--- config.mk ---
export PLATFORM = asap7
export DESIGN_NAME = game_datapath_flat
export DESIGN_NICKNAME = d
export VERILOG_FILES = /design/src/rtl/game_pkg.sv /design/src/rtl/game_datapath_if.sv /design/src/rtl/tick_counter.sv /design/src/rtl/game_datapath.sv /design/src/flat_wrapper.sv
export SDC_FILE = /design/constraint.sdc
export NUM_CORES = 1
export LEC_CHECK = 0
export BUFFER_PORTS_ARGS = -buffer_cell BUFx4_ASAP7_75t_R
export CAP_MARGIN = 20
export CORE_MARGIN = 1
export CORE_UTILIZATION = 60
export CORNER = TC
export CTS_CLUSTER_SIZE = 30
export DETAILED_ROUTE_END_ITERATION = 7
export GPL_ROUTABILITY_DRIVEN = 0
export MAX_ROUTING_LAYER = M5
export PLACE_DENSITY = 0.87
export SYNTH_ARGS = -nofsm -noshare
export SYNTH_HDL_FRONTEND = slang
export SYNTH_HIERARCHICAL = 1
export SYNTH_MINIMUM_KEEP_SIZE = 0
export SYNTH_SLANG_ARGS = --single-unit
--- constraint.sdc ---
# times in ps, capacitances in fF
create_clock -name CLOCK -period 610 [get_ports CLOCK]
set_input_delay 61 -clock CLOCK [delete_from_list [all_inputs] [get_ports CLOCK]]
set_output_delay 61 -clock CLOCK [all_outputs]
set_load 10 [all_outputs]
--- src/rtl/game_pkg.sv ---
// Shared types and helpers for the memory-game datapath.
package game_pkg;

    localparam int SYM_W    = 2;
    localparam int NUM_KEYS = 4;

    // Fibonacci feedback taps 16,14,13,11 (bits 15,13,12,10)
    localparam logic [15:0] LFSR_TAPS = 16'hB400;

    typedef enum logic [1:0] {
        ST_IDLE,
        ST_FILL,
        ST_PLAY,
        ST_USER
    } state_t;

    function automatic logic [NUM_KEYS-1:0] onehot(input logic [SYM_W-1:0] sym);
        logic [NUM_KEYS-1:0] v;
        v      = '0;
        v[sym] = 1'b1;
        return v;
    endfunction

endpackage

--- src/rtl/game_datapath_if.sv ---
// Command/status bundle between the game controller, board I/O and the datapath.
interface game_datapath_if #(
    parameter int SEQ_LEN = 16
);
    import game_pkg::*;

    localparam int RL_W = $clog2(SEQ_LEN) + 1;

    logic             R1, R2, E1, E2, E3, E4, SEL;
    logic             key_valid;
    logic [SYM_W-1:0] key_code;

    logic                end_FPGA, end_User, end_time, win, match;
    logic [NUM_KEYS-1:0] led;
    logic [RL_W-1:0]     round_len;

    modport master (
        output R1, R2, E1, E2, E3, E4, SEL, key_valid, key_code,
        input  end_FPGA, end_User, end_time, win, match, led, round_len
    );

    modport slave (
        input  R1, R2, E1, E2, E3, E4, SEL, key_valid, key_code,
        output end_FPGA, end_User, end_time, win, match, led, round_len
    );

endinterface

--- src/rtl/tick_counter.sv ---
// Enabled cycle counter with synchronous clear; pulses o_tc on the last tick and wraps.
module tick_counter #(
    parameter int TICKS = 4
) (
    input  logic CLOCK,
    input  logic reset,
    input  logic i_en,
    input  logic i_clr,
    output logic o_tc
);
    localparam int W = (TICKS > 1) ? $clog2(TICKS) : 1;
    localparam logic [W-1:0] LAST = W'(TICKS - 1);

    logic [W-1:0] r_cnt;

    assign o_tc = i_en & (r_cnt == LAST);

    always_ff @(posedge CLOCK or negedge reset) begin
        if (!reset)
            r_cnt <= '0;
        else if (i_clr)
            r_cnt <= '0;
        else if (i_en)
            r_cnt <= o_tc ? '0 : r_cnt + W'(1);
    end

endmodule

--- src/rtl/game_datapath.sv ---
// Memory-game datapath: LFSR sequence fill, LED playback, key checking and idle timeout.
// state | meaning
// IDLE  | waiting for a command
// FILL  | writing SEQ_LEN LFSR symbols into the sequence memory
// PLAY  | showing round_len symbols on the LEDs
// USER  | checking key entries against the sequence
module game_datapath
    import game_pkg::*;
#(
    parameter int          SEQ_LEN       = 16,
    parameter int          STEP_TICKS    = 25000000,
    parameter int          TIMEOUT_TICKS = 250000000,
    parameter logic [15:0] LFSR_SEED     = 16'hACE1
) (
    input logic         CLOCK,
    input logic         reset,
    game_datapath_if.slave bus
);
    localparam int IDX_W  = $clog2(SEQ_LEN);
    localparam int RL_W   = IDX_W + 1;
    localparam int SHOW_W = $clog2(STEP_TICKS + 1);
    localparam logic [IDX_W-1:0] LAST_IDX = IDX_W'(SEQ_LEN - 1);
    localparam logic [RL_W-1:0]  RL_MAX   = RL_W'(SEQ_LEN);

    state_t              r_state, w_next;
    logic [15:0]         r_lfsr;
    logic [SYM_W-1:0]    r_seq [SEQ_LEN];
    logic [IDX_W-1:0]    r_wr_idx, r_play_idx, r_usr_idx;
    logic [RL_W-1:0]     r_round_len;
    logic                r_end_fpga, r_end_user, r_end_time, r_win, r_match;
    logic                r_gap, r_e1_d;
    logic [SYM_W-1:0]    r_last_key;
    logic [SHOW_W-1:0]   r_show_cnt;
    logic [NUM_KEYS-1:0] w_play_led, w_user_led;

    logic w_do_r2, w_clr_round, w_do_e1, w_do_e4, w_do_e2, w_do_e3, w_e1_rise;
    logic w_fill_wr, w_play_run, w_user_run, w_key_acc, w_key_ok;
    logic w_step_tc, w_idle_tc;

    // Only the highest-priority asserted command acts: R2 > R1 > E1 > E4 > E2 > E3
    assign w_do_r2     = bus.R2;
    assign w_clr_round = bus.R2 | bus.R1;
    assign w_do_e1     = bus.E1 & ~w_clr_round;
    assign w_do_e4     = bus.E4 & ~w_clr_round & ~bus.E1;
    assign w_do_e2     = bus.E2 & ~w_clr_round & ~bus.E1 & ~bus.E4;
    assign w_do_e3     = bus.E3 & ~w_clr_round & ~bus.E1 & ~bus.E4 & ~bus.E2;
    assign w_e1_rise   = bus.E1 & ~r_e1_d;

    assign w_fill_wr  = (r_state == ST_FILL) & ~w_clr_round;
    assign w_play_run = (r_state == ST_PLAY) & w_do_e2 & ~r_end_fpga;
    assign w_user_run = (r_state == ST_USER) & w_do_e3 & ~r_end_user & ~r_end_time;
    assign w_key_acc  = w_user_run & bus.key_valid;
    assign w_key_ok   = (bus.key_code == r_seq[r_usr_idx]);

    tick_counter #(.TICKS(STEP_TICKS)) u_step_timer (
        .CLOCK (CLOCK),
        .reset (reset),
        .i_en  (w_play_run & ~r_gap),
        .i_clr (w_clr_round),
        .o_tc  (w_step_tc)
    );

    tick_counter #(.TICKS(TIMEOUT_TICKS)) u_idle_timer (
        .CLOCK (CLOCK),
        .reset (reset),
        .i_en  (w_user_run),
        .i_clr (w_clr_round | w_key_acc),
        .o_tc  (w_idle_tc)
    );

    always_ff @(posedge CLOCK or negedge reset) begin
        if (!reset)
            r_state <= ST_IDLE;
        else
            r_state <= w_next;
    end

    always_comb begin
        w_next = r_state;
        if (w_clr_round) begin
            w_next = ST_IDLE;
        end else begin
            case (r_state)
                ST_IDLE: begin
                    if (w_do_e1 & w_e1_rise) w_next = ST_FILL;
                    else if (w_do_e2)        w_next = ST_PLAY;
                    else if (w_do_e3)        w_next = ST_USER;
                end
                ST_FILL: if (r_wr_idx == LAST_IDX) w_next = ST_IDLE;
                ST_PLAY: if (~bus.E2 & r_end_fpga) w_next = ST_IDLE;
                ST_USER: if (~bus.E3 & (r_end_user | r_end_time)) w_next = ST_IDLE;
                default: w_next = ST_IDLE;
            endcase
        end
    end

    always_comb begin
        w_play_led = '0;
        w_user_led = '0;
        if ((r_state == ST_PLAY) & ~r_end_fpga & ~r_gap)
            w_play_led = onehot(r_seq[r_play_idx]);
        if (r_show_cnt != '0)
            w_user_led = onehot(r_last_key);
    end

    assign bus.led       = bus.SEL ? w_user_led : w_play_led;
    assign bus.end_FPGA  = r_end_fpga;
    assign bus.end_User  = r_end_user;
    assign bus.end_time  = r_end_time;
    assign bus.win       = r_win;
    assign bus.match     = r_match;
    assign bus.round_len = r_round_len;

    // Sequence memory has no reset; contents are only meaningful after a fill
    always_ff @(posedge CLOCK) begin
        if (w_fill_wr)
            r_seq[r_wr_idx] <= r_lfsr[SYM_W-1:0];
    end

    always_ff @(posedge CLOCK or negedge reset) begin
        if (!reset) begin
            r_lfsr      <= LFSR_SEED;
            r_e1_d      <= 1'b0;
            r_wr_idx    <= '0;
            r_play_idx  <= '0;
            r_usr_idx   <= '0;
            r_round_len <= RL_W'(1);
            r_end_fpga  <= 1'b0;
            r_end_user  <= 1'b0;
            r_end_time  <= 1'b0;
            r_win       <= 1'b0;
            r_match     <= 1'b1;
            r_gap       <= 1'b0;
            r_last_key  <= '0;
            r_show_cnt  <= '0;
        end else begin
            r_e1_d <= bus.E1;
            r_lfsr <= w_do_r2 ? LFSR_SEED : {r_lfsr[14:0], ^(r_lfsr & LFSR_TAPS)};
            if (w_clr_round) begin
                r_wr_idx   <= '0;
                r_play_idx <= '0;
                r_usr_idx  <= '0;
                r_end_fpga <= 1'b0;
                r_end_user <= 1'b0;
                r_end_time <= 1'b0;
                r_match    <= 1'b1;
                r_gap      <= 1'b0;
                r_show_cnt <= '0;
                if (w_do_r2) begin
                    r_round_len <= RL_W'(1);
                    r_win       <= 1'b0;
                end
            end else begin
                if (w_fill_wr)
                    r_wr_idx <= (r_wr_idx == LAST_IDX) ? '0 : r_wr_idx + IDX_W'(1);
                if (w_do_e4 && (r_round_len < RL_MAX)) begin
                    r_round_len <= r_round_len + RL_W'(1);
                    if (r_round_len == RL_MAX - RL_W'(1))
                        r_win <= 1'b1;
                end
                // Each symbol is followed by one dark cycle so repeats stay visible
                if (w_play_run) begin
                    if (r_gap) begin
                        r_gap      <= 1'b0;
                        r_play_idx <= r_play_idx + IDX_W'(1);
                        if (RL_W'(r_play_idx) + RL_W'(1) == r_round_len)
                            r_end_fpga <= 1'b1;
                    end else if (w_step_tc) begin
                        r_gap <= 1'b1;
                    end
                end
                if (w_key_acc) begin
                    r_last_key <= bus.key_code;
                    r_show_cnt <= SHOW_W'(STEP_TICKS);
                    if (w_key_ok) begin
                        r_usr_idx <= r_usr_idx + IDX_W'(1);
                        if (RL_W'(r_usr_idx) + RL_W'(1) == r_round_len)
                            r_end_user <= 1'b1;
                    end else begin
                        r_match    <= 1'b0;
                        r_end_user <= 1'b1;
                    end
                end else if (r_show_cnt != '0) begin
                    r_show_cnt <= r_show_cnt - SHOW_W'(1);
                end
                if (w_idle_tc & ~w_key_acc)
                    r_end_time <= 1'b1;
            end
        end
    end

endmodule
--- src/flat_wrapper.sv ---
// flat-port wrapper written by rule: the top's interface ports become plain ports
module game_datapath_flat import game_pkg::*;
#(
    parameter int          SEQ_LEN       = 16,
    parameter int          STEP_TICKS    = 25000000,
    parameter int          TIMEOUT_TICKS = 250000000,
    parameter logic [15:0] LFSR_SEED     = 16'hACE1
)
  (CLOCK, reset, bus_R1, bus_R2, bus_E1, bus_E2, bus_E3, bus_E4, bus_SEL, bus_key_valid, bus_key_code, bus_end_FPGA, bus_end_User, bus_end_time, bus_win, bus_match, bus_led, bus_round_len);
  game_datapath_if #(.SEQ_LEN(SEQ_LEN)) bus_i ();
  input logic CLOCK;
  input logic reset;
  input wire logic [$bits(bus_i.R1)-1:0] bus_R1;
  input wire logic [$bits(bus_i.R2)-1:0] bus_R2;
  input wire logic [$bits(bus_i.E1)-1:0] bus_E1;
  input wire logic [$bits(bus_i.E2)-1:0] bus_E2;
  input wire logic [$bits(bus_i.E3)-1:0] bus_E3;
  input wire logic [$bits(bus_i.E4)-1:0] bus_E4;
  input wire logic [$bits(bus_i.SEL)-1:0] bus_SEL;
  input wire logic [$bits(bus_i.key_valid)-1:0] bus_key_valid;
  input wire logic [$bits(bus_i.key_code)-1:0] bus_key_code;
  output wire logic [$bits(bus_i.end_FPGA)-1:0] bus_end_FPGA;
  output wire logic [$bits(bus_i.end_User)-1:0] bus_end_User;
  output wire logic [$bits(bus_i.end_time)-1:0] bus_end_time;
  output wire logic [$bits(bus_i.win)-1:0] bus_win;
  output wire logic [$bits(bus_i.match)-1:0] bus_match;
  output wire logic [$bits(bus_i.led)-1:0] bus_led;
  output wire logic [$bits(bus_i.round_len)-1:0] bus_round_len;
  assign bus_i.R1 = bus_R1;
  assign bus_i.R2 = bus_R2;
  assign bus_i.E1 = bus_E1;
  assign bus_i.E2 = bus_E2;
  assign bus_i.E3 = bus_E3;
  assign bus_i.E4 = bus_E4;
  assign bus_i.SEL = bus_SEL;
  assign bus_i.key_valid = bus_key_valid;
  assign bus_i.key_code = bus_key_code;
  assign bus_end_FPGA = bus_i.end_FPGA;
  assign bus_end_User = bus_i.end_User;
  assign bus_end_time = bus_i.end_time;
  assign bus_win = bus_i.win;
  assign bus_match = bus_i.match;
  assign bus_led = bus_i.led;
  assign bus_round_len = bus_i.round_len;
  game_datapath #(.SEQ_LEN(SEQ_LEN), .STEP_TICKS(STEP_TICKS), .TIMEOUT_TICKS(TIMEOUT_TICKS), .LFSR_SEED(LFSR_SEED)) u_core (.CLOCK(CLOCK), .reset(reset), .bus(bus_i));
endmodule
--- asap7_excerpts/config.mk ---
# From asap7/config.mk (excerpt)
# A value set with ?= is a default, which the design's own settings replace.
export DONT_USE_CELLS          = *x1p*_ASAP7* *xp*_ASAP7*
export DONT_USE_CELLS          += SDF* ICG*
export IO_PLACER_H             ?= M4
export IO_PLACER_V             ?= M5
export PLACE_DENSITY ?= 0.60
export MIN_ROUTING_LAYER       ?= M2
export MIN_CLK_ROUTING_LAYER   ?= M4
export MAX_ROUTING_LAYER       ?= M7
--- asap7_excerpts/tech.lef ---
# From asap7/lef/asap7_tech_1x_201209.lef (excerpt)
LAYER M2
  TYPE ROUTING ;
  DIRECTION HORIZONTAL ;
  WIDTH 0.018 ;
  PITCH 0.045 0.036 ;
END M2
LAYER M3
  TYPE ROUTING ;
  DIRECTION VERTICAL ;
  PITCH 0.036 ;
  WIDTH 0.018 ;
END M3
LAYER M4
  TYPE ROUTING ;
  DIRECTION HORIZONTAL ;
  PITCH 0.048 ;
  WIDTH 0.024 ;
END M4
LAYER M5
  TYPE ROUTING ;
  DIRECTION VERTICAL ;
  PITCH 0.048 ;
  WIDTH 0.024 ;
END M5
LAYER M6
  TYPE ROUTING ;
  DIRECTION HORIZONTAL ;
  PITCH 0.064 ;
  WIDTH 0.032 ;
END M6
LAYER M7
  TYPE ROUTING ;
  DIRECTION VERTICAL ;
  PITCH 0.064 ;
  WIDTH 0.032 ;
  TYPE ROUTING ;
  DIRECTION VERTICAL ;
END M7
# From asap7/lef/asap7sc7p5t_28_R_1x_220121a.lef (excerpt)
SITE asap7sc7p5t
  CLASS CORE ;
  SIZE 0.054 BY 0.270 ;
END asap7sc7p5t
--- asap7_excerpts/setRC.tcl ---
# From asap7/setRC.tcl (excerpt)
# kohm/um and fF/um, for estimates until the routed wires are extracted.
set_layer_rc -layer M2 -resistance 4.62311E-02 -capacitance 1.84542E-01
set_layer_rc -layer M3 -resistance 3.63251E-02 -capacitance 1.53955E-01
set_layer_rc -layer M4 -resistance 2.03083E-02 -capacitance 1.89434E-01
set_layer_rc -layer M5 -resistance 1.93005E-02 -capacitance 1.71593E-01
set_layer_rc -layer M6 -resistance 1.18619E-02 -capacitance 1.76146E-01
set_layer_rc -layer M7 -resistance 1.25311E-02 -capacitance 1.47030E-01
set_wire_rc -signal -resistance 3.23151E-02 -capacitance 1.73323E-01
set_wire_rc -clock -resistance 5.13971E-02 -capacitance 1.44549E-01
--- asap7_excerpts/cells.lib ---
/* An excerpt, not the whole library; the values are those that the flow read. Cells: for some kinds
   of gate, the type with the most instances after synthesis of the first run. Some cells of the
   worst setup path after layout of the first run are included. Some of that path's arcs have their
   delay table, with only the index points near the path's slews and loads. Of an arc's conditions,
   only those that set its delay on the path are kept. The other tables are samples, cut to their
   first index points. All files have the units and conditions of the first. Other cells, attributes
   and tables are omitted. */
/* asap7/lib/NLDM/asap7sc7p5t_AO_RVT_TT_nldm_211120.lib.gz */
library (asap7sc7p5t_AO_RVT_TT_nldm_211120) {
  delay_model : table_lookup;
  capacitive_load_unit (1,ff);
  leakage_power_unit : "1pW";
  time_unit : "1ps";
  voltage_unit : "1V";
  nom_temperature : 25;
  nom_voltage : 0.7;
  operating_conditions (PVT_0P7V_25C) {
    process : 1;
    temperature : 25;
    voltage : 0.7;
  }
  lu_table_template (delay_template_7x7_x1) {
    variable_1 : input_net_transition;
    variable_2 : total_output_net_capacitance;
  }
  cell (AO32x1_ASAP7_75t_R) {
    area : 0.11664;
    pin (Y) {
      direction : output;
      function : "(A1 * A2 * A3) + (B1 * B2)";
      max_capacitance : 46.08;
      timing () {
        related_pin : "A2";
        timing_sense : positive_unate;
        timing_type : combinational;
        when : "(A1 * A3 * B1 * !B2)";
        cell_fall (delay_template_7x7_x1) {
          index_1 ("5, 10");
          index_2 ("0.72, 1.44");
          values ( \
            "27.9101, 31.3193", \
            "29.265, 32.6726" \
          );
        }
      }
    }
    pin (A1) {
      direction : input;
      capacitance : 0.502399;
    }
    pin (A2) {
      direction : input;
      capacitance : 0.416872;
    }
    pin (A3) {
      direction : input;
      capacitance : 0.465327;
    }
    pin (B1) {
      direction : input;
      capacitance : 0.443051;
    }
    pin (B2) {
      direction : input;
      capacitance : 0.401133;
    }
  }
}
/* asap7/lib/NLDM/asap7sc7p5t_INVBUF_RVT_TT_nldm_220122.lib.gz */
library (asap7sc7p5t_INVBUF_RVT_TT_nldm_211120) {
  lu_table_template (delay_template_7x7_x1) {
    variable_1 : input_net_transition;
    variable_2 : total_output_net_capacitance;
  }
  cell (BUFx4_ASAP7_75t_R) {
    area : 0.10206;
    pin (Y) {
      direction : output;
      function : "A";
      max_capacitance : 184.32;
      timing () {
        related_pin : "A";
        timing_sense : positive_unate;
        timing_type : combinational;
        cell_fall (delay_template_7x7_x1) {
          index_1 ("10, 20");
          index_2 ("5.76, 11.52");
          values ( \
            "31.5193, 37.4587", \
            "35.1102, 41.0524" \
          );
        }
      }
    }
    pin (A) {
      direction : input;
      capacitance : 0.538751;
    }
  }
  cell (INVx1_ASAP7_75t_R) {
    area : 0.04374;
    leakage_power () {
      value : 51.1588;
    }
    pin (Y) {
      direction : output;
      function : "!A";
      max_capacitance : 46.08;
      timing () {
        related_pin : "A";
        timing_sense : negative_unate;
        timing_type : combinational;
        cell_fall (delay_template_7x7_x1) {
          index_1 ("80, 160, 320");
          index_2 ("2.88, 5.76");
          values ( \
            "33.1966, 47.1425", \
            "44.3655, 63.7283", \
            "58.5851, 85.3283" \
          );
        }
      }
    }
    pin (A) {
      direction : input;
      capacitance : 0.619928;
    }
  }
}
/* asap7/lib/NLDM/asap7sc7p5t_OA_RVT_TT_nldm_211120.lib.gz */
library (asap7sc7p5t_OA_RVT_TT_nldm_211120) {
  lu_table_template (delay_template_7x7_x1) {
    variable_1 : input_net_transition;
    variable_2 : total_output_net_capacitance;
  }
  cell (OA211x2_ASAP7_75t_R) {
    area : 0.11664;
    pin (Y) {
      direction : output;
      function : "(A1 * B * C) + (A2 * B * C)";
      max_capacitance : 92.16;
      timing () {
        related_pin : "C";
        timing_sense : positive_unate;
        timing_type : combinational;
        when : "(A1 * A2 * B)";
        cell_fall (delay_template_7x7_x1) {
          index_1 ("40, 80");
          index_2 ("1.44, 2.88");
          values ( \
            "49.774, 53.8421", \
            "64.0913, 68.2256" \
          );
        }
      }
    }
    pin (A1) {
      direction : input;
      capacitance : 0.488092;
    }
    pin (A2) {
      direction : input;
      capacitance : 0.516908;
    }
    pin (B) {
      direction : input;
      capacitance : 0.393812;
    }
    pin (C) {
      direction : input;
      capacitance : 0.404454;
    }
  }
}
/* asap7/lib/NLDM/asap7sc7p5t_SEQ_RVT_TT_nldm_220123.lib */
library (asap7sc7p5t_SEQ_RVT_TT_nldm_220123) {
  lu_table_template (delay_template_7x7) {
    variable_1 : input_net_transition;
    variable_2 : total_output_net_capacitance;
  }
  power_lut_template (passive_power_template_7x1) {
    variable_1 : input_transition_time;
  }
  cell (DFFASRHQNx1_ASAP7_75t_R) {
    area : 0.37908;
    leakage_power () {
      value : 288.555;
    }
    pin (QN) {
      direction : output;
      function : "IQN";
      max_capacitance : 46.08;
      timing () {
        related_pin : "CLK";
        timing_sense : non_unate;
        timing_type : rising_edge;
        cell_rise (delay_template_7x7) {
          index_1 ("5, 10, 20, 40");
          index_2 ("11.52, 23.04");
          values ( \
            "103.387, 149.391", \
            "105.117, 151.12", \
            "108.496, 154.343", \
            "114.05, 160.054" \
          );
        }
      }
    }
    pin (CLK) {
      direction : input;
      capacitance : 0.462899;
      internal_power () {
        when : "(!D * !RESETN * !SETN * !QN)";
        rise_power (passive_power_template_7x1) {
          index_1 ("5, 10, 20");
          values ( \
            "0.267014, 0.264108, 0.259228" \
          );
        }
      }
    }
    pin (D) {
      direction : input;
      capacitance : 0.561679;
    }
    pin (RESETN) {
      direction : input;
      capacitance : 0.73979;
    }
    pin (SETN) {
      direction : input;
      capacitance : 1.07945;
    }
    ff (IQN,IQNN) {
      clear : "!SETN";
      clocked_on : "CLK";
      next_state : "!D";
      preset : "!RESETN";
    }
  }
}
/* asap7/lib/NLDM/asap7sc7p5t_SIMPLE_RVT_TT_nldm_211120.lib.gz */
library (asap7sc7p5t_SIMPLE_RVT_TT_nldm_211120) {
  lu_table_template (delay_template_7x7_x1) {
    variable_1 : input_net_transition;
    variable_2 : total_output_net_capacitance;
  }
  cell (AND3x1_ASAP7_75t_R) {
    area : 0.08748;
    leakage_power () {
      value : 100.76;
    }
    pin (Y) {
      direction : output;
      function : "(A * B * C)";
      max_capacitance : 46.08;
      timing () {
        related_pin : "C";
        timing_sense : positive_unate;
        timing_type : combinational;
        cell_fall (delay_template_7x7_x1) {
          index_1 ("10, 20, 40");
          index_2 ("0.72, 1.44, 2.88");
          values ( \
            "17.0598, 19.7513, 24.6789", \
            "20.4921, 23.1757, 28.1149", \
            "25.9776, 28.7748, 33.8401" \
          );
        }
      }
    }
    pin (A) {
      direction : input;
      capacitance : 0.589755;
    }
    pin (B) {
      direction : input;
      capacitance : 0.553015;
    }
    pin (C) {
      direction : input;
      capacitance : 0.55229;
    }
  }
  cell (NAND2x1_ASAP7_75t_R) {
    area : 0.08748;
    leakage_power () {
      value : 91.2355;
    }
    pin (Y) {
      direction : output;
      function : "(!A) + (!B)";
      max_capacitance : 46.08;
    }
    pin (A) {
      direction : input;
      capacitance : 0.990183;
    }
    pin (B) {
      direction : input;
      capacitance : 0.990331;
    }
  }
  cell (OR3x1_ASAP7_75t_R) {
    area : 0.08748;
    pin (Y) {
      direction : output;
      function : "(A) + (B) + (C)";
      max_capacitance : 46.08;
      timing () {
        related_pin : "C";
        timing_sense : positive_unate;
        timing_type : combinational;
        cell_fall (delay_template_7x7_x1) {
          index_1 ("10, 20");
          index_2 ("0.72, 1.44");
          values ( \
            "29.074, 32.6708", \
            "31.1625, 34.7543" \
          );
        }
      }
    }
    pin (A) {
      direction : input;
      capacitance : 0.591509;
    }
    pin (B) {
      direction : input;
      capacitance : 0.553062;
    }
    pin (C) {
      direction : input;
      capacitance : 0.553348;
    }
  }
}
# == Use of the excerpt's cells after synthesis of the first run ==
# synth_cell_usage
lib_cell,n,total_area_um2
DFFASRHQNx1,122,46.248
AND3x1,98,8.573
NAND2x1,89,7.786
INVx1,70,3.062
OR3x1,63,5.511
OA211x2,37,4.316
AO32x1,5,0.583
other types (31),460,55.973
all cells,944,132.051

# == Worst setup path after layout of the first run, arc by arc ==
# Loads are pin plus wire capacitance. Wire resistance can move a delay away from a plain table lookup.
# layout_path_start
path_kind,register to output
launch_clock_arrival_ps,83.4
# layout_arcs
lib_cell,arc,edge_in_out,input_wire_delay_ps,in_slew_ps,fanout,output_load_fF,cell_delay_ps,out_arrival_ps
DFFASRHQNx1,CLK -> QN,rise -> rise,0.0,16.3,15,13.05,112.7,196.1
INVx1,A -> Y,rise -> fall,1.9,129.2,5,3.20,41.8,239.9
OA211x2,C -> Y,fall -> fall,0.4,50.0,1,0.59,51.0,291.2
OR3x1,C -> Y,fall -> fall,0.0,12.9,1,0.82,30.1,321.4
AND3x1,C -> Y,fall -> fall,0.1,14.1,2,2.40,24.2,345.7
OR2x2,A -> Y,fall -> fall,0.5,21.2,2,1.07,26.7,372.8
AO32x1,A2 -> Y,fall -> fall,0.0,9.8,1,0.74,29.3,402.2
BUFx4,A -> Y,fall -> fall,0.1,11.9,1,10.22,36.1,438.3
# layout_capture
arrival_time_ps,439.6
t_required_ps,549.0
path_slack_ps,109.4

==> results of run 1 <==
-- metal layers --
metal  vias up  share of wire (%)
M1        3411                  -
M7           -                  0
M6           0                  0
M5           0               0.99
M2        5005                 35
M4          27                 12
M3         700                 52
-- critical path, delay by kind of cell (launching register included) --
family,cells,cell delay (ps)
AO/OA/AOI/OAI,2,80
buffers and inverters,2,78
flip-flops,1,113
AND/OR/NAND/NOR,3,81
-- final cells by class --
class                           count  area, um2  share of cell area (%)
Clock buffer                       18      3.543                   2.447
Clock inverter                     14      1.997                   1.380
Inverter                           70      3.062                   2.115
Multi-Input combinational cell    663      68.74                   47.48
Sequential cell                   154      55.58                   38.39
Tap cell                          108      3.149                   2.175
Tie cell                          122      5.336                   3.686
Timing Repair Buffer               34      3.368                   2.326
-- path summary, 6_finish.rpt --
| path | start | endpoint | depth (start not counted) |
|---|---|---|---|
| min in group asynchronous | reset | u_core/r_show_cnt[3] | 2 |
| worst max register to register | u_core/r_usr_idx[0] | u_core/r_usr_idx[1] | 8 |
| worst min register to register | u_core/r_lfsr[5] | u_core/r_lfsr[6] | 1 |
| worst min-delay path | bus_E1 | u_core/r_e1_d | 2 |
| max in group asynchronous | reset | u_core/r_wr_idx[1] | 3 |
| worst max-delay path | u_core/r_play_idx[1] | bus_led[1] | 7 |
-- through the flow --
stage | std cells | utilization (%) | power [mW] | instance area [um2]
finish | 1183 | 67.11 | 0.8281 | 144.8
CTS | 1182 | 67.08 | 0.8276 | 144.7
detailed placement | 1149 | 64.48 | 0.5668 | 139.1
global placement | 1149 | 64.48 | 0.5628 | 139.1
floorplan | 1063 | - | 0.5381 | 137.3
global route | 1183 | 67.11 | 0.8518 | 144.8
-- what timing repair did --
action                                 4_1_cts  5_1_grt
setup buffers                                0        0
endpoints found under the hold margin        1        1
hold buffers                                 1        1
setup endpoints to repair                    0        0
-- cells by family (layout without fill, tap and decap cells) --
logic type / count (synthesis) / count (layout) / share of synthesized area, %
AND/OR/NAND/NOR: 452 / 452 / 32.10
AO/OA/AOI/OAI: 163 / 163 / 14.10
flip-flops: 154 / 154 / 42.09
buffers and inverters: 124 / 136 / 5.752
XOR/XNOR: 48 / 48 / 5.863
other: 3 / 122 / 0.09937
-- registers in the layout (all words and copies together), names as in the netlist, 2 cells and up --
register / count
u_core/r_show_cnt: 25
u_core/r_wr_idx: 4
u_core/bus.round_len: 5
u_core/r_seq: 32
u_core/r_last_key: 2
u_core/r_play_idx: 4
u_core/u_step_timer/r_cnt: 25
u_core/r_lfsr: 16
u_core/u_idle_timer/r_cnt: 28
u_core/r_usr_idx: 4
u_core/r_state: 2
-- cell usage after synthesis, types with 15 or more instances --
library cell	n	area (um2)
DFFASRHQNx1_ASAP7_75t_R	122	46.25
AND3x1_ASAP7_75t_R	98	8.573
NAND2x1_ASAP7_75t_R	89	7.786
INVx1_ASAP7_75t_R	70	3.062
OR3x1_ASAP7_75t_R	63	5.511
AND2x2_ASAP7_75t_R	48	4.199
AOI21x1_ASAP7_75t_R	42	4.899
BUFx2_ASAP7_75t_R	41	2.989
OA211x2_ASAP7_75t_R	37	4.316
OR4x1_ASAP7_75t_R	37	3.776
NOR2x1_ASAP7_75t_R	33	2.887
DFFHQNx1_ASAP7_75t_R	32	9.331
OA21x2_ASAP7_75t_R	31	3.164
OAI21x1_ASAP7_75t_R	28	3.266
XNOR2x2_ASAP7_75t_R	25	4.010
OR2x2_ASAP7_75t_R	22	1.925
OR5x1_ASAP7_75t_R	22	2.566
XOR2x2_ASAP7_75t_R	20	3.208
AND4x1_ASAP7_75t_R	15	1.531
AO21x1_ASAP7_75t_R	15	1.312
-- power by group --
| group | leakage (nW) | switching, mW | internal [mW] |
|---|---|---|---|
| clock network | 6.95 | 0.131 | 0.133 |
| registers | 24.9 | 0.0287 | 0.239 |
| logic | 80.1 | 0.133 | 0.163 |
| total | 112 | 0.293 | 0.535 |
==> out/results.ini, run 1 <==
[global_routing]
grt_max_degree = 69
global_route.overflow_total = 0
use_m3_pct = 21.23
first_global_vias = 7984
grt_busiest_layer = M2
use_m2_pct = 25.95
global_route_usage_over_all_layers_pct = 13.71
gr-usage-m4_pct = 2.729
first_pass_grt_wire_length_um = 3942

[place]
place_worst_setup_slack_ps = 151.3
post_detail_place_hpwl_um = 1700
place.port_buffers = 25

[detailed_routing]
routed_wire_length_per_instance_um = 2.041
vias_per_cell = 7.729
route.vias.total = 9143
drc = 0
m4_wirelength_um = 288
drt_first_iter_violations = 226
finalWirelength_um = 2414
m3RoutedLength_um = 1248
drt_pass1_iterations = 4
drt-m2-wl_um = 853
antenna_violating_nets_post_route = 0

[synthesis]
seq_area_frac_synth_pct = 42.09
netlist-cell-type-count = 38
syn_avg_cell_area_um2 = 0.1399
ys_seq_elements = 154
synth_top_flop_cell = DFFASRHQNx1_ASAP7_75t_R
yosys_warnings = 35
syn_area_um2 = 132.1
syn-instance-count = 944
postSynth.asyncResetShare_pct = 79.22

[clock_network]
tritoncts = done
post_cts_resized = 0
clock_tree.root_cell = BUFx4_ASAP7_75t_R
cts_num_sinks = 154
cts_made_buffers = 17
worst_setup_hold_path_clk_slew_ps = 16
max-clock-path-buffers = 2
h_tree_depth = 4
clock_latency_ps = 85

[final_layout]
layout.filler_cells = 1034
area_growth_pct = 9.639
finalNetCount = 1074
final_layout_size_suffix_gt1_share_pct = 24.56
most_frequent_cells_in_the_layout = 122 x DFFASRHQNx1_ASAP7_75t_R, 122 x TIEHIx1_ASAP7_75t_R, 98 x AND3x1_ASAP7_75t_R
num_antenna_cells = 0

[critical_path]
crit_path_start_kind = flip-flop
cp_data_required_time_ps = 549
critical_path.cell_chain = INVx1, OA211x2, OR3x1, AND3x1, OR2x2, AO32x1, BUFx4
crit_path_top_delay_cell = DFFASRHQNx1_ASAP7_75t_R
timing.reg2reg.setup_slack_ps = 176
path_max_fanout = 15
critPathArrivalTime_ps = 440
worstSetupPathType = reg2out
setup.worst_path.end_class = primary output
cp_slowest_stage_delay_ps = 113

[sta]
final.setup.worst_slack_ps = 109.4
clock_skew_ps = 5.853
timing.final.hold_violations = 0
holdWs_ps = 6.191
grt_setup_unrepaired = no
finalCritPeriodShare_pct = 82.07
setup_viol_count_final = 0
report.final.slew_viol_count = 0
worst_slew_pin_slew_ps = 182.5
worst_slew_margin_rel_pct = 42.96
final.setup.tns_ps = 0
minimum_period_implied_by_the_final_worst_setup_slack_ps = 500.6
fmaxAchievable_mhz = 1997

[floorplan]
chipWidth_um = 16.84
placeableCoreArea_um2 = 215.7
die_height_um = 16.84
initial_core_util_pct = 61.21
ios = 26
die-area_um2 = 283.4
placement_rows = 54

[power]
power_density_mw_per_mm2 = 5720
leakagePower_nw = 111.9
power.ir.vdd_worst_uv = 2804

[run_status]
status = finished clean

[run]
drv.max_cap_violation_count = 0

[worst_hold_path]
hold_path_class = in2reg

No activity file was read; power rests on OpenSTA's default activity.
==> run 2, diff against run 1 <==
--- a/config.mk
+++ b/config.mk
@@ -5,10 +5,11 @@
 export SDC_FILE = /design/constraint.sdc
 export NUM_CORES = 1
 export LEC_CHECK = 0
+export ABC_AREA = 1
 export BUFFER_PORTS_ARGS = -buffer_cell BUFx4_ASAP7_75t_R
 export CAP_MARGIN = 20
 export CORE_MARGIN = 1
-export CORE_UTILIZATION = 60
+export CORE_UTILIZATION = 57
 export CORNER = TC
 export CTS_CLUSTER_SIZE = 30
 export DETAILED_ROUTE_END_ITERATION = 7
==> constraint.sdc (replaced) <==
# times in ps, capacitances in fF
create_clock -name CLOCK -period 420 [get_ports CLOCK]
set_input_delay 42 -clock CLOCK [delete_from_list [all_inputs] [get_ports CLOCK]]
set_output_delay 42 -clock CLOCK [all_outputs]
set_load 10 [all_outputs]
==> out/results.ini, run 2 <==
[run_status]
status = finished clean

[floorplan]
placement_rows = 60
chipWidth_um = 18.49
die_height_um = 18.49
ios = 26
initial_core_util_pct = 58.26
die-area_um2 = 341.8
placeableCoreArea_um2 = 265.9

[synthesis]
synth_top_flop_cell = DFFASRHQNx1_ASAP7_75t_R
netlist-cell-type-count = 44
syn-instance-count = 1201
largest_cells_by_area_after_synthesis = DFFASRHQNx1_ASAP7_75t_R 30%, NOR2x1_ASAP7_75t_R 11%, NAND2x1_ASAP7_75t_R 7.6%
synthDominantAreaCellType = DFFASRHQNx1_ASAP7_75t_R
syn_area_um2 = 154.9
netlist.area_leader.share_pct = 29.85
netlist_top_cells_count = 186 x NOR2x1_ASAP7_75t_R, 150 x INVx1_ASAP7_75t_R, 134 x NAND2x1_ASAP7_75t_R
seq_area_frac_synth_pct = 35.87
cell_with_the_most_instances_after_synthesis = NOR2x1_ASAP7_75t_R
syn_avg_cell_area_um2 = 0.1290
postSynth.asyncResetShare_pct = 79.22
yosys_warnings = 35
ys_seq_elements = 154

[final_layout]
postLayoutCoreUtil_pct = 65.17
ff_latch_area_um2 = 55.58
final_layout_size_suffix_gt1_share_pct = 19.46
finalNetCount = 1376
multi_input_area_um2 = 88.22
num_antenna_cells = 0
final_area_um2 = 173.3
biggest_regs = u_core/r_seq (32), u_core/u_idle_timer/r_cnt (28)
most_frequent_cells_in_the_layout = 183 x NOR2x1_ASAP7_75t_R, 148 x INVx1_ASAP7_75t_R, 134 x NAND2x1_ASAP7_75t_R
final_common_cell = NOR2x1_ASAP7_75t_R
top_register = u_core/r_seq
fin_cells = 1497
flip_flop_count_of_the_largest_register_after_layout = 32
layout.filler_cells = 1277
area_growth_pct = 11.86

[global_routing]
global_route_usage_over_all_layers_pct = 13.91
first_pass_grt_wire_length_um = 4837
first_global_vias = 9877
global_route.overflow_total = 0
grt_max_degree = 76

[worst_hold_path]
hold_path_depth = 3
hold_path_class = in2reg

[critical_path]
crit_path_start_kind = flip-flop
cp_data_required_time_ps = 378
critPathArrivalTime_ps = 377
reg2reg_depth = 10
worstSetupPathType = reg2out
path_max_fanout = 6
setup.worst_path.end_class = primary output

[clock_network]
clock_latency_ps = 85
cts_num_sinks = 154
tritoncts = done
cts_made_buffers = 17
worst_setup_hold_path_clk_slew_ps = 17
h_tree_depth = 4
max-clock-path-buffers = 2
clock_tree.root_cell = BUFx4_ASAP7_75t_R

[sta]
finalCritPeriodShare_pct = 99.84
timing.final.hold_violations = 0
report.final.slew_viol_count = 0
final.setup.worst_slack_ps = 0.6768
holdWs_ps = 3.148
final.setup.tns_ps = 0
worst_slew_pin_slew_ps = 206.7
fmaxAchievable_mhz = 2385
setup_viol_count_final = 0
minimum_period_implied_by_the_final_worst_setup_slack_ps = 419.3
clock_skew_ps = 6.185
grt_setup_unrepaired = yes
worst_slew_margin_rel_pct = 35.41

[detailed_routing]
finalWirelength_um = 3007
route.vias.total = 10820
vias_per_cell = 7.228
drt_first_iter_violations = 199
drc = 0
drt_pass1_iterations = 4
routed_wire_length_per_instance_um = 2.009
antenna_violating_nets_post_route = 0

[place]
place.port_buffers = 25
place_worst_setup_slack_ps = 40.08
postPlaceCellArea_um2 = 163.4
placed_cells = 1435
post_detail_place_hpwl_um = 2203

[power]
leakagePower_nw = 131.7
total_switching_power_mw = 0.5873
power_frac_comb_pct = 42.9
total_power_mw = 1.480
power_density_mw_per_mm2 = 8538
internal_power_mw = 0.8924
proportion_of_total_power_due_to_net_switching_pct = 39.69
power.clock.fraction_pct = 29.5
power.ir.vdd_worst_uv = 7484
power.sequential.fraction_pct = 27.5

[run]
drv.max_cap_violation_count = 0

-- run 2: cell types whose count changed after synthesis, moves of 34 or more --
cell | previous run | this run
INVx1_ASAP7_75t_R | 70 | 150
OR3x1_ASAP7_75t_R | 63 | 17
NAND2x1_ASAP7_75t_R | 89 | 134
OAI21x1_ASAP7_75t_R | 28 | 67
AO21x1_ASAP7_75t_R | 15 | 71
OA211x2_ASAP7_75t_R | 37 | 3
NOR2x1_ASAP7_75t_R | 33 | 186
-- run 2: power groups by stage --
stage	sequential, mW	clock [mW]	combinational, mW
detailed placement	0.422	0	0.564
global placement	0.420	0	0.558
floorplan	0.415	0	0.524
finish	0.408	0.437	0.635
CTS	0.408	0.439	0.613
global route	0.410	0.451	0.659
-- run 2: path summary, 6_finish.rpt --
path	start	end	slack [ps]
max	u_core/r_play_idx[0]	bus_led[1]	0.7
min	bus_R2	u_core/r_state[1]	3
max reg2reg	u_core/r_state[1]	u_core/u_step_timer/r_cnt[16]	31
min reg2reg	u_core/r_lfsr[6]	u_core/r_lfsr[7]	48
max in group asynchronous	reset	u_core/r_show_cnt[11]	281
min in group asynchronous	reset	u_core/u_step_timer/r_cnt[22]	4
-- run 2: metal layers --
metal	GRT usage, %	vias to the layer above	part of all wire (%)	wire length [um]
M3	23.38	683	54	1610
M2	24.67	6004	36	1084
M6	-	0	0	0
M7	-	-	0	0
M1	-	4077	-	-
M5	1.967	0	1.5	45
M4	1.677	56	8.8	266
-- run 2: worst max-delay path: stages (launching register included) --
cell and delay [ps]:
DFFASRHQNx1_ASAP7_75t_R 75, INVx3_ASAP7_75t_R 15, BUFx6f_ASAP7_75t_R 23, OA21x2_ASAP7_75t_R 24, AO21x1_ASAP7_75t_R 21, OA21x2_ASAP7_75t_R 23
OA21x2_ASAP7_75t_R 26, NOR2x2_ASAP7_75t_R 16, INVx2_ASAP7_75t_R 12, NAND2x1_ASAP7_75t_R 14, OAI21x1_ASAP7_75t_R 15, BUFx6f_ASAP7_75t_R 25
-- run 2: cell families after synthesis --
logic type | Yosys count | synth area share (%)
AOI/OAI and AO/OA | 243 | 17.00
xor gates and xnor gates | 29 | 3.002
DFF | 154 | 35.87
buffers and inverters | 202 | 7.302
other | 3 | 0.08469
and+or+nand+nor | 570 | 36.74
-- run 2: what timing repair did --
item,CTS,global route
setup buffers,15,7
setup endpoints to repair,4,4
hold endpoints to repair,31,1
cloned,1,0
resized for setup,16,5
hold buffers,6,1
pin swaps,3,9
-- run 2: cell type report --
cell class                 count  share of cell area (%)
multi-input combinational    842                   50.90
sequential                   154                   32.07
inverter                     157                   4.089
timing repair buffer          70                   3.979
tie                          122                   3.079
clock buffer                  19                   2.448
tap                          120                   2.019
clock inverter                13                   1.413
==> run 3, diff against run 2 <==
--- a/config.mk
+++ b/config.mk
@@ -15,7 +15,7 @@
 export DETAILED_ROUTE_END_ITERATION = 7
 export GPL_ROUTABILITY_DRIVEN = 0
 export MAX_ROUTING_LAYER = M5
-export PLACE_DENSITY = 0.87
+export PLACE_DENSITY_LB_ADDON = 0.12
 export SYNTH_ARGS = -nofsm -noshare
 export SYNTH_HDL_FRONTEND = slang
 export SYNTH_HIERARCHICAL = 1
==> out/results.ini, run 3 (same netlist as run 2, synthesis figures left out) <==
[critical_path]
cp_bufs_invs = 3
path_max_fanout = 6
worst_path_dominant_cell_family = compound AO/OA/AOI/OAI gates
timing.reg2reg.setup_slack_ps = 43
critPathArrivalTime_ps = 375
worstSetupPathType = reg2out
critical_path.cell_chain = BUFx6f, AND3x1, AO21x1, OA21x2, OA21x2, NOR2x2, INVx2, NAND2x1, OAI21x1, BUFx6f
cp_slowest_stage_delay_ps = 82
cp_data_required_time_ps = 378
crit_path_top_delay_cell = DFFASRHQNx1_ASAP7_75t_R
crit_path_start_kind = flip-flop
setup.worst_path.end_class = primary output

[detailed_routing]
drt_pass1_iterations = 4
drt_first_iter_violations = 213
antenna_violating_nets_post_route = 0
finalWirelength_um = 2927
vias_per_cell = 7.037
drc = 0
routed_wire_length_per_instance_um = 1.958
route.vias.total = 10521

[floorplan]
die_height_um = 18.49
initial_core_util_pct = 58.26
chipWidth_um = 18.49
die-area_um2 = 341.8
placement_rows = 60
placeableCoreArea_um2 = 265.9
ios = 26

[clock_network]
cts_made_buffers = 17
cts_num_sinks = 154
worst_setup_hold_path_clk_slew_ps = 17
clock_latency_ps = 85
h_tree_depth = 4
clock_tree.root_cell = BUFx4_ASAP7_75t_R
tritoncts = done
max-clock-path-buffers = 2

[power]
power.clock.fraction_pct = 27.9
internal_power_mw = 0.8480
power.sequential.fraction_pct = 29.1
power.ir.vdd_worst_uv = 10160
power_frac_comb_pct = 43.0
total_switching_power_mw = 0.5659
power_density_mw_per_mm2 = 8220
proportion_of_total_power_due_to_net_switching_pct = 40.02
leakagePower_nw = 129.7
total_power_mw = 1.414

[final_layout]
top_register = u_core/r_seq
area_growth_pct = 11.02
final_common_cell = NOR2x1_ASAP7_75t_R
biggest_regs = u_core/r_seq (32), u_core/u_idle_timer/r_cnt (28)
num_antenna_cells = 0
most_frequent_cells_in_the_layout = 184 x NOR2x1_ASAP7_75t_R, 147 x INVx1_ASAP7_75t_R, 134 x NAND2x1_ASAP7_75t_R
finalNetCount = 1374
flip_flop_count_of_the_largest_register_after_layout = 32
final_layout_size_suffix_gt1_share_pct = 19.42

[sta]
report.final.slew_viol_count = 0
clock_skew_ps = 6.542
timing.final.hold_violations = 0
worst_slew_margin_rel_pct = 58.19
worst_slew_pin_slew_ps = 133.8
final.setup.worst_slack_ps = 2.820
minimum_period_implied_by_the_final_worst_setup_slack_ps = 417.2
finalCritPeriodShare_pct = 99.33
fmaxAchievable_mhz = 2397
grt_setup_unrepaired = yes
setup_viol_count_final = 0

[place]
place.port_buffers = 25
place_worst_setup_slack_ps = 41.16
post_detail_place_hpwl_um = 2191

[global_routing]
first_pass_grt_wire_length_um = 4798
global_route.overflow_total = 0
grt_max_degree = 54
global_route_usage_over_all_layers_pct = 13.84
gr-usage-m4_pct = 1.962
grt_busiest_layer = M2
use_m2_pct = 26.81
first_global_vias = 9606
use_m3_pct = 21.45

[worst_hold_path]
hold_path_class = in2reg

[run]
drv.max_cap_violation_count = 0

[run_status]
status = finished clean

-- run 3: worst reg2reg max path, delay by kind of cell, from the launching register on --
family | cells | stage delay (ps)
flops | 1 | 70
simple gates | 7 | 245
buf+inv | 1 | 25
compound gates | 1 | 15
-- run 3: cell type report --
| cell class | count | area (um2) |
|---|---|---|
| tie cells | 122 | 5.336 |
| repair buffers | 66 | 6.430 |
| multi-input cells | 843 | 88.33 |
| fillers | 1496 | 93.92 |
| well taps | 120 | 3.499 |
| clock inverters | 13 | 1.968 |
| clock buffers | 19 | 3.718 |
| repair inverters | 1 | 0.05832 |
| flip-flops and latches | 154 | 55.58 |
| inverters | 157 | 7.100 |
-- run 3: stage by stage --
stage               setup TNS [ps]  cells  hold slack, ps  utilization (%)  cell area (um2)
floorplan                        0   1320           15.33                -            160.1
global placement                 0   1436           50.23            61.46            163.4
detailed placement               0   1436           50.61            61.46            163.4
CTS                        -0.8893   1491           1.489            64.54            171.6
global route                -31.07   1495           2.728            64.68            172.0
finish                           0   1495           7.311            64.68            172.0
-- run 3: power groups by stage --
stage | Clock (mW) | Sequential (mW) | Combinational [mW]
after global placement | 0 | 0.421 | 0.558
final | 0.395 | 0.411 | 0.608
after CTS | 0.397 | 0.412 | 0.602
after floorplan | 0 | 0.415 | 0.524
after detailed placement | 0 | 0.422 | 0.561
after global routing | 0.411 | 0.413 | 0.637
-- run 3: repair_timing --
item	4_1_cts	5_1_grt
gates resized for setup	21	2
setup buffers	13	3
hold buffers	7	1
cloned	3	0
pin swaps	10	3
hold endpoints to repair	44	1
setup endpoints to repair	4	4
-- run 3: metal layers --
metal  routed length (um)  share of wire, %
M2                   1209                41
M3                   1482                51
M4                    201               6.9
M5                     33               1.1
M6                      0                 0
M7                      0                 0
-- run 3: final timing paths --
path,startpoint,endpoint,cells past startpoint
setup / recovery,u_core/r_play_idx[0],bus_led[1],10
min in group asynchronous,reset,u_core/r_wr_idx[0],3
setup reg to reg,u_core/r_state[1],u_core/u_step_timer/r_cnt[12],9
max in group asynchronous,reset,u_core/r_last_key[1],4
hold reg to reg,u_core/r_lfsr[5],u_core/r_lfsr[6],1
hold / removal,bus_key_code[1],u_core/r_last_key[1],3
